## src/rtl/alu_pkg.sv

```systemverilog
// alu_pkg: opcode map and flag bit positions shared by alu_core and alu_pipe.
package alu_pkg;

  localparam logic [2:0] OP_ADD = 3'b000;
  localparam logic [2:0] OP_SUB = 3'b001;
  localparam logic [2:0] OP_NOT = 3'b010;
  localparam logic [2:0] OP_AND = 3'b011;
  localparam logic [2:0] OP_OR  = 3'b100;
  localparam logic [2:0] OP_XOR = 3'b101;
  localparam logic [2:0] OP_SHL = 3'b110;
  localparam logic [2:0] OP_SHR = 3'b111;

  localparam int FLG_Z = 0;
  localparam int FLG_N = 1;
  localparam int FLG_C = 2;
  localparam int FLG_V = 3;

endpackage

```

## src/rtl/alu_core.sv

```systemverilog
// alu_core: combinational ALU datapath, WIDTH-bit operands.
// With ALU_FLAGS_EN defined it also produces {overflow, carry, negative, zero}.
module alu_core
  import alu_pkg::*;
#(
  parameter int WIDTH = 8
) (
  input  logic [2:0]       i_opcode,
  input  logic [WIDTH-1:0] i_op1,
  input  logic [WIDTH-1:0] i_op2,
  output logic [WIDTH-1:0] o_result
`ifdef ALU_FLAGS_EN
  ,
  output logic [3:0]       o_flags
`endif
);

  localparam int SHW = $clog2(WIDTH) + 1;
  localparam int M   = WIDTH - 1;
  localparam logic [WIDTH-1:0] LIM = WIDTH'(WIDTH);

  // Any shift amount >= WIDTH clears the result, so the full operand2 is compared
  logic           w_big;
  logic [SHW-1:0] w_sh;
  assign w_big = (i_op2 >= LIM);
  assign w_sh  = i_op2[SHW-1:0];

`ifdef ALU_FLAGS_EN
  // One extra bit on each path catches carry/borrow and the last bit shifted out
  logic [WIDTH:0] w_add, w_sub, w_shl, w_shr;
  logic           w_c, w_v;
  assign w_add = {1'b0, i_op1} + {1'b0, i_op2};
  assign w_sub = {1'b0, i_op1} - {1'b0, i_op2};
  assign w_shl = {1'b0, i_op1} << w_sh;
  assign w_shr = {i_op1, 1'b0} >> w_sh;

  // Result select plus carry/overflow per opcode
  always_comb begin
    o_result = '0;
    w_c      = 1'b0;
    w_v      = 1'b0;
    case (i_opcode)
      OP_ADD: begin
        o_result = w_add[M:0];
        w_c      = w_add[WIDTH];
        w_v      = (i_op1[M] == i_op2[M]) && (w_add[M] != i_op1[M]);
      end
      OP_SUB: begin
        o_result = w_sub[M:0];
        w_c      = w_sub[WIDTH];
        w_v      = (i_op1[M] != i_op2[M]) && (w_sub[M] != i_op1[M]);
      end
      OP_NOT: o_result = ~i_op1;
      OP_AND: o_result = i_op1 & i_op2;
      OP_OR:  o_result = i_op1 | i_op2;
      OP_XOR: o_result = i_op1 ^ i_op2;
      OP_SHL: if (!w_big) begin
        o_result = w_shl[M:0];
        w_c      = w_shl[WIDTH];
      end
      OP_SHR: if (!w_big) begin
        o_result = w_shr[WIDTH:1];
        w_c      = w_shr[0];
      end
      default: ;
    endcase
  end

  // Pack flags into their fixed bit positions
  always_comb begin
    o_flags        = '0;
    o_flags[FLG_Z] = (o_result == '0);
    o_flags[FLG_N] = o_result[M];
    o_flags[FLG_C] = w_c;
    o_flags[FLG_V] = w_v;
  end
`else
  // Result-only datapath
  always_comb begin
    o_result = '0;
    case (i_opcode)
      OP_ADD: o_result = i_op1 + i_op2;
      OP_SUB: o_result = i_op1 - i_op2;
      OP_NOT: o_result = ~i_op1;
      OP_AND: o_result = i_op1 & i_op2;
      OP_OR:  o_result = i_op1 | i_op2;
      OP_XOR: o_result = i_op1 ^ i_op2;
      OP_SHL: if (!w_big) o_result = i_op1 << w_sh;
      OP_SHR: if (!w_big) o_result = i_op1 >> w_sh;
      default: ;
    endcase
  end
`endif

endmodule

```

## src/rtl/alu_pipe.sv

```systemverilog
// alu_pipe: two-stage valid/ready ALU pipeline around alu_core.
// s1 holds the accepted operation, s2 holds the computed result.
// Optional flags output built when ALU_FLAGS_EN is defined.
module alu_pipe
  import alu_pkg::*;
#(
  parameter int WIDTH = 8
) (
  input  logic             clk,
  input  logic             rst,
  input  logic             in_valid,
  output logic             in_ready,
  input  logic [2:0]       opcode,
  input  logic [WIDTH-1:0] operand1,
  input  logic [WIDTH-1:0] operand2,
  output logic             out_valid,
  input  logic             out_ready,
  output logic [WIDTH-1:0] result
`ifdef ALU_FLAGS_EN
  ,
  output logic [3:0]       flags
`endif
);

  logic             r_s1_valid, r_s2_valid;
  logic [2:0]       r_s1_op;
  logic [WIDTH-1:0] r_s1_a, r_s1_b, r_result;
  logic [WIDTH-1:0] w_result;
  logic             w_s1_load, w_s2_load;

  // s2 refills whenever it is empty or its result is leaving this cycle;
  // s1 can then take a new op in the same cycle, so there is no bubble.
  assign w_s2_load = r_s1_valid && (!r_s2_valid || out_ready);
  assign in_ready  = !r_s1_valid || w_s2_load;
  assign w_s1_load = in_valid && in_ready;
  assign out_valid = r_s2_valid;
  assign result    = r_result;

  // s1: capture operation on the input handshake
  always_ff @(posedge clk or posedge rst) begin
    if (rst) begin
      r_s1_valid <= 1'b0;
      r_s1_op    <= OP_ADD;
      r_s1_a     <= '0;
      r_s1_b     <= '0;
    end else if (w_s1_load) begin
      r_s1_valid <= 1'b1;
      r_s1_op    <= opcode;
      r_s1_a     <= operand1;
      r_s1_b     <= operand2;
    end else if (w_s2_load) begin
      r_s1_valid <= 1'b0;
    end
  end

`ifdef ALU_FLAGS_EN
  logic [3:0] w_flags, r_flags;
  assign flags = r_flags;

  alu_core #(.WIDTH(WIDTH)) u_core (
    .i_opcode (r_s1_op),
    .i_op1    (r_s1_a),
    .i_op2    (r_s1_b),
    .o_result (w_result),
    .o_flags  (w_flags)
  );

  // Flags travel with the result through s2
  always_ff @(posedge clk or posedge rst) begin
    if (rst)            r_flags <= '0;
    else if (w_s2_load) r_flags <= w_flags;
  end
`else
  alu_core #(.WIDTH(WIDTH)) u_core (
    .i_opcode (r_s1_op),
    .i_op1    (r_s1_a),
    .i_op2    (r_s1_b),
    .o_result (w_result)
  );
`endif

  // s2: hold result until downstream takes it
  always_ff @(posedge clk or posedge rst) begin
    if (rst) begin
      r_s2_valid <= 1'b0;
      r_result   <= '0;
    end else if (w_s2_load) begin
      r_s2_valid <= 1'b1;
      r_result   <= w_result;
    end else if (out_ready) begin
      r_s2_valid <= 1'b0;
    end
  end

endmodule

```

## config.mk

```make
export PLATFORM = asap7
export DESIGN_NAME = alu_pipe
export DESIGN_NICKNAME = d
export VERILOG_FILES = /design/src/rtl/alu_pkg.sv /design/src/rtl/alu_core.sv /design/src/rtl/alu_pipe.sv
export SDC_FILE = /design/constraint.sdc
export NUM_CORES = 1
export LEC_CHECK = 0
export ABC_CLOCK_PERIOD_IN_PS = 471
export BUFFER_PORTS_ARGS = -buffer_cell BUFx2_ASAP7_75t_R
export CAP_MARGIN = 20
export CELL_PAD_IN_SITES_DETAIL_PLACEMENT = 1
export CELL_PAD_IN_SITES_GLOBAL_PLACEMENT = 1
export CORE_MARGIN = 1
export CORE_UTILIZATION = 47
export CORNER = TC
export DETAILED_ROUTE_END_ITERATION = 7
export PLACE_DENSITY = 0.88
export SYNTH_ARGS = -nofsm -noshare
export SYNTH_HDL_FRONTEND = slang
export SYNTH_HIERARCHICAL = 1
export SYNTH_MINIMUM_KEEP_SIZE = 0
export SYNTH_SLANG_ARGS = --single-unit
```

## constraint.sdc

```tcl
# times in ps, capacitances in fF
create_clock -name clk -period 471 [get_ports clk]
set_clock_uncertainty 15 [all_clocks]
set_input_delay 23.55 -clock clk [delete_from_list [all_inputs] [get_ports clk]]
set_output_delay 23.55 -clock clk [all_outputs]
set_load 2 [all_outputs]
```

==> results.sh, run 1 <==
export IMPL_outcome="complete, no violations"
export IMPL_synth_top_area_cell="DFFASRHQNx1"
export IMPL_synth_flop_cell="DFFASRHQNx1"
export IMPL_synth_top_area_share_pct=26.21
export IMPL_arrival_ps=451
export IMPL_cts_clk_slew_worst_paths_ps=30
export IMPL_wl_per_cell_um=2.163
export IMPL_die_y_um=11.45
export IMPL_wl_m2_um=384
export IMPL_worst_r2r_path_depth=11
export IMPL_async_flop_share_pct=100.0
export IMPL_num_vias=3626
export IMPL_rsz0062_at_grt="no"
export IMPL_clock_sinks=29
export IMPL_ant_nets=0
export IMPL_cts_tree="done"
export IMPL_die_area_sq_um=131.0
export IMPL_numCtsBuffers=5
export IMPL_fin_crit_ps=430.4
export IMPL_gr_usage_m3_pct=24.12
export IMPL_worstMarginPinSlew_ps=246.0
export IMPL_setup_viol=0
export IMPL_slew_violations=0
export IMPL_final_nets=471
export IMPL_busiest_layer="M3"
export IMPL_drt_iter0_markers=145
export IMPL_dp_hpwl_um=751
export IMPL_grt_ovfl_total=0
export IMPL_routabilityCongestion=0.5874
export IMPL_cellPowerDensity_mw_per_mm2=7238
export IMPL_static_leakage_power_nw=35.73
export IMPL_hold_viol=0
export IMPL_fmax_mhz=2324
export IMPL_drive_above_1_share_pct=48.77
export IMPL_ir_worst_vdd_mv=2.190
export IMPL_grt_max_degree=30
export IMPL_yosysSeqAreaShare_pct=26.21
export IMPL_remaining_drc_errors=0
export IMPL_ios=33
export IMPL_dr_pass1_iters=4
export IMPL_startpoint="r_s1_b[1]$_DFFE_PP0P_"
export IMPL_viasPerCell=7.041
export IMPL_m4_usage_pct=2.435
export IMPL_n_antenna_cell=0
export IMPL_cp_slowest_stage_delay_ps=64
export IMPL_clock_latency_ps=51
export IMPL_dr_wl_m3_um=613
export IMPL_design_area_sq_um=50.14
export IMPL_syn_cell_area_sq_um=41.95
export IMPL_synthDistinctLibCells=38
export IMPL_layout_common_cells="BUFx2, INVx1, AO21x1"
export IMPL_synthCells=351
export IMPL_grt_pass1_vias=3508
export IMPL_cts_path_max_buffers=2
export IMPL_htree_levels=2
export IMPL_dieWidth_um=11.45
export IMPL_fin_setup_tns_ps=0
export IMPL_ys_warn_count=33
export IMPL_end_kind="flop"
export IMPL_path_cells="INVx1, OR4x2, OA33x2, XNOR2x1, OA211x2, AO221x1, AO21x2, NAND3x1, AO31x2, OR3x1, OA21x2"
export IMPL_wl_m4_um=93
export IMPL_min_path_type="primary input to flop"
export IMPL_initial_utilization_pct=48.63
export IMPL_post_cts_setup_buffers=0
export IMPL_relSlewSlack_pct=23.12
export IMPL_crit_path_max_fanout=7
export IMPL_r2r_start="r_s1_b[1]$_DFFE_PP0P_"
export IMPL_cp_required_ps=492
export IMPL_start_kind="flop"
export IMPL_synth_avg_cell_area_sq_um=0.1195
export IMPL_final_common_cell="BUFx2"
export IMPL_synth_area_top_cells="DFFASRHQNx1, OA21x2, AO21x1"
export IMPL_slowest_stage="OR4x2"
export IMPL_synth_seq_cells=29
export IMPL_fp_row_count=34
export IMPL_gr_usage_m2_pct=21.63
export IMPL_coreArea_sq_um=86.26
export IMPL_regToRegSetupSlack_ps=41
export IMPL_crit_path_end="result[7]$_DFFE_PP0P_"
export IMPL_grt_pass1_wl_mm=1.784
export IMPL_portBuffers=32
export IMPL_period_share_pct=91.37
export IMPL_wl_mm=1.114
export IMPL_grt_total_usage_pct=10.43
export IMPL_r2r_end="result[7]$_DFFE_PP0P_"
export IMPL_syn_to_final_growth_pct=19.53
export IMPL_cap_violations=0
export IMPL_place_area_sq_um=46.39
export IMPL_cts_root_buf="BUFx2"
export IMPL_criticalPathCategory="flop to flop"
## cell type report
class                      count  area (sq um)
sequential                    29         10.99
tie                           29         1.268
tap                           68         1.983
fill                         679         36.11
clock buffer                   7        0.6124
timing repair buffer          86         6.430
inverter                      47         2.070
multi-input combinational    249         26.78
## cell families (layout without fill, tap and decap cells)
group | Yosys count | in the layout | share of synthesized area [%]
buffers and inverters | 72 | 140 | 9.837
other | 1 | 29 | 0.1043
DFF | 29 | 29 | 26.21
xor gates and xnor gates | 18 | 18 | 6.952
and+or+nand+nor | 103 | 103 | 22.35
AOI/OAI and AO/OA | 125 | 125 | 33.44
adders and majority gates | 3 | 3 | 1.112
## synth_stat cells (3+ instances only)
library cell and n:
AND2x2 18, AND3x1 10, AND4x1 5, AO21x1 34
AO221x1 8, AO22x1 6, AO32x1 7, BUFx2 21
BUFx6f 3, DFFASRHQNx1 29, INVx1 46, NAND2x1 8
NOR2x1 10, OA211x2 17, OA21x2 33, OAI21x1 8
OR2x2 26, OR3x1 18, OR4x1 4, XNOR2x2 14
## through the flow
stage                     utilization, %  setup slack (ps)  total power, W  instances  hold slack (ps)
after floorplan                        -             39.91       0.0002816        379            5.324
after global placement             53.79             58.29       0.0003057        465            27.84
after detailed placement           53.79             50.01       0.0003096        465            28.38
after CTS                          58.13             46.53       0.0003601        515            6.802
after global routing               58.13             32.61       0.0003752        515            7.073
final                              58.13             40.63       0.0003629        515            7.529
## what timing repair did
item	4_1_cts	5_1_grt
hold endpoints to repair	21	0
resized for setup	0	0
hold buffers	43	0
## power by group
| part | internal (W) | switching, W | leakage (nW) |
|---|---|---|---|
| clock | 0.0000199 | 0.0000259 | 0.648 |
| sequential | 0.0000819 | 0.00000507 | 5.40 |
| combinational | 0.000117 | 0.000113 | 29.7 |
## sequential cells by signal (all words and copies together), names as in the netlist
register / flops
out_valid: 1
r_s1_a: 8
result: 8
r_s1_op: 3
r_s1_b: 8
r_s1_valid: 1
## routing by layer
metal,part of all wire [%],vias up
M7,0,-
M6,0,0
M5,2.0,0
M4,8.3,20
M3,55,216
M2,34,2008
M1,-,1382
## worst max-delay path: cells and delay by family (launching register included)
family | cells | cell delay (ps)
buf+inv | 1 | 26
compound gates | 6 | 186
xor+xnor | 1 | 30
simple gates | 3 | 96
flops | 1 | 60
## how the worst min path moves through the flow
stage	start	to	slack [ps]	depth (start not counted)
final	out_ready	r_s1_valid$_DFFE_PP0P_	8	4
after CTS	out_ready	r_s1_valid$_DFFE_PP0P_	7	4
after global placement	out_ready	out_valid$_DFFE_PP0P_	28	2
after global routing	out_ready	r_s1_valid$_DFFE_PP0P_	7	4
after detailed placement	out_ready	out_valid$_DFFE_PP0P_	28	2
after floorplan	out_ready	out_valid$_DFFE_PP0P_	5	1
(Power assumes the default switching activity.)
==> run 2: changes to the inputs <==
--- a/config.mk
+++ b/config.mk
@@ -5,16 +5,17 @@
 export SDC_FILE = /design/constraint.sdc
 export NUM_CORES = 1
 export LEC_CHECK = 0
+export ABC_AREA = 1
 export ABC_CLOCK_PERIOD_IN_PS = 471
 export BUFFER_PORTS_ARGS = -buffer_cell BUFx2_ASAP7_75t_R
 export CAP_MARGIN = 20
 export CELL_PAD_IN_SITES_DETAIL_PLACEMENT = 1
 export CELL_PAD_IN_SITES_GLOBAL_PLACEMENT = 1
 export CORE_MARGIN = 1
-export CORE_UTILIZATION = 47
+export CORE_UTILIZATION = 48
 export CORNER = TC
 export DETAILED_ROUTE_END_ITERATION = 7
-export PLACE_DENSITY = 0.88
+export PLACE_DENSITY = 0.89
 export SYNTH_ARGS = -nofsm -noshare
 export SYNTH_HDL_FRONTEND = slang
 export SYNTH_HIERARCHICAL = 1
==> results.sh, run 2 <==
export IMPL_outcome="complete, no violations"
export IMPL_drive_above_1_share_pct=29.59
export IMPL_cts_clk_slew_worst_paths_ps=36
export IMPL_die_area_sq_um=146.8
export IMPL_regToRegSetupSlack_ps=40
export IMPL_cp_required_ps=490
export IMPL_critical_path_buf_inv_count=3
export IMPL_slowest_stage="DFFASRHQNx1"
export IMPL_path_cells="INVx1, NOR2x2, NAND2x2, NAND2x1, OAI21x1, FAx1, INVx1, NOR3x1, OAI21x1, OAI21x1, AND2x2, OAI21x1, INVx1, OAI21x1"
export IMPL_grt_ovfl_total=0
export IMPL_async_flop_share_pct=100.0
export IMPL_place_ws_ps=56.18
export IMPL_utilization_pct=56.90
export IMPL_cts_path_max_buffers=2
export IMPL_static_leakage_power_nw=38.27
export IMPL_synthDistinctLibCells=35
export IMPL_dp_hpwl_um=920.2
export IMPL_routabilityCongestion=0.5819
export IMPL_fin_crit_ps=431.2
export IMPL_viasPerCell=6.831
export IMPL_crit_top_cell="OAI21x1"
export IMPL_slew_violations=0
export IMPL_wl_per_cell_um=2.230
export IMPL_wl_mm=1.318
export IMPL_synth_top_area_cell="DFFASRHQNx1"
export IMPL_fin_setup_tns_ps=0
export IMPL_ant_nets=0
export IMPL_min_path_type="primary input to flop"
export IMPL_grt_max_degree=30
export IMPL_syn_cell_area_sq_um=49.12
export IMPL_finalPower_w=0.0003870
export IMPL_num_vias=4037
export IMPL_cts_resized=0
export IMPL_relSlewSlack_pct=19.32
export IMPL_synth_seq_cells=29
export IMPL_clock_sinks=29
export IMPL_arrival_ps=451
export IMPL_start_kind="flop"
export IMPL_initial_utilization_pct=48.95
export IMPL_n_antenna_cell=0
export IMPL_hold_viol=0
export IMPL_final_common_cell="BUFx2"
export IMPL_synth_top_area_share_pct=22.38
export IMPL_period_share_pct=91.55
export IMPL_cap_violations=0
export IMPL_portBuffers=32
export IMPL_end_kind="flop"
export IMPL_criticalPathCategory="flop to flop"
export IMPL_setup_viol=0
export IMPL_rsz0062_at_grt="no"
export IMPL_ys_warn_count=33
export IMPL_final_nets=540
export IMPL_ios=33
export IMPL_yosysSeqAreaShare_pct=22.38
export IMPL_grt_pass1_wl_mm=2.066
export IMPL_fmax_mhz=2319
export IMPL_synthCells=420
export IMPL_clock_latency_ps=55
export IMPL_cts_root_buf="BUFx2"
export IMPL_yosysMostFrequentCell="INVx1"
export IMPL_cts_tree="done"
export IMPL_cellPowerDensity_mw_per_mm2=6778
export IMPL_drt_iter0_markers=126
export IMPL_yosys_top_cells_count="INVx1, OAI21x1, NAND2x1, AO21x1, DFFASRHQNx1"
export IMPL_remaining_drc_errors=0
export IMPL_numCtsBuffers=5
export IMPL_dieWidth_um=12.12
export IMPL_synth_area_top_cells="DFFASRHQNx1, OAI21x1, NAND2x1"
export IMPL_crit_path_max_fanout=11
export IMPL_fp_row_count=37
export IMPL_die_y_um=12.12
export IMPL_worstMarginPinSlew_ps=258.2
export IMPL_layout_common_cells="BUFx2, INVx1, OAI21x1"
export IMPL_syn_to_final_growth_pct=16.24
export IMPL_synth_avg_cell_area_sq_um=0.1170
export IMPL_synth_flop_cell="DFFASRHQNx1"
export IMPL_post_cts_setup_buffers=0
export IMPL_crit_family="simple AND/OR/NAND/NOR gates"
export IMPL_ir_worst_vdd_mv=2.303
export IMPL_grt_total_usage_pct=11.06
export IMPL_grt_pass1_vias=3942
export IMPL_htree_levels=2
export IMPL_dr_pass1_iters=4
export IMPL_coreArea_sq_um=100.3
export IMPL_cp_slowest_stage_delay_ps=63
export IMPL_finalWorstSetupSlack_ps=39.82
[run 2: changes by cell type in the layout (fill, tap and decap cells not counted), moves of 14 or more]
| cell | change |
|---|---|
| OAI21x1 | +57 |
| NAND2x2 | +21 |
| INVx1 | +29 |
| OR2x2 | -24 |
| NAND2x1 | +47 |
| OA21x2 | -20 |
| OA211x2 | -14 |
| XNOR2x2 | -14 |
[run 2: timing repair]
item	CTS	global route
endpoints found under the setup margin	0	0
hold buffers	41	0
hold endpoints to repair	21	0
[run 2: stage by stage]
step | cells | area, sq um | hold slack (ps)
2_1_floorplan | 448 | 50.34 | 13.69
3_3_place_gp | 542 | 53.41 | 32.38
3_5_place_dp | 542 | 53.41 | 32.75
4_1_cts | 591 | 57.10 | 0.9991
5_1_grt | 591 | 57.10 | 0.9823
6_report | 591 | 57.10 | 0.2376
[run 2: final timing paths]
path,from,end,cells after the start
max,r_s1_op[2]$_DFFE_PP0P_,result[6]$_DFFE_PP0P_,14
min,out_ready,out_valid$_DFFE_PP0P_,4
max reg2reg,r_s1_op[2]$_DFFE_PP0P_,result[6]$_DFFE_PP0P_,14
min reg2reg,result[3]$_DFFE_PP0P_,result[3]$_DFFE_PP0P_,3
max in group asynchronous,rst,result[0]$_DFFE_PP0P_,2
min in group asynchronous,rst,r_s1_a[4]$_DFFE_PP0P_,2
[run 2: final cells by class]
type | instances | area (sq um)
tie | 29 | 1.268
fill | 794 | 43.24
tap | 74 | 2.158
clock inverter | 2 | 0.1604
timing repair buffer | 84 | 6.284
clock buffer | 6 | 0.5395
inverter | 75 | 3.281
sequential | 29 | 10.99
multi-input combinational | 292 | 32.41
[run 2: layer usage]
layer	wire length [um]	vias up	track usage [%]
M7	0	-	0
M6	0	0	0
M5	39	0	2.795
M4	110	33	2.216
M3	729	228	25.26
M2	438	2250	22.84
M1	-	1526	-
[run 2: logic make-up (layout without fill, tap and decap cells)]
group,Yosys count,in the layout,synth area share (%)
XOR/XNOR,6,6,1.989
adder cells (fa/ha/maj),2,2,0.6827
buffers and inverters,98,167,11.55
flip-flops,29,29,22.38
AO/OA/AOI/OAI,141,141,32.50
AND/OR/NAND/NOR,143,143,30.81
other,1,29,0.08905
[run 2: power by group]
group | total (W) | switching [W] | internal (W) | leakage [nW]
clock | 0.0000500 | 0.0000302 | 0.0000197 | 0.759
combinational | 0.000251 | 0.000159 | 0.0000926 | 32.5
sequential | 0.0000858 | 0.00000627 | 0.0000795 | 4.99
total | 0.000387 | 0.000195 | 0.000192 | 38.3
[run 2: worst min-delay path, cell delays in order]
cell and delay (ps):
BUFx2 13, BUFx2 21, INVx1 10, AO21x1 21
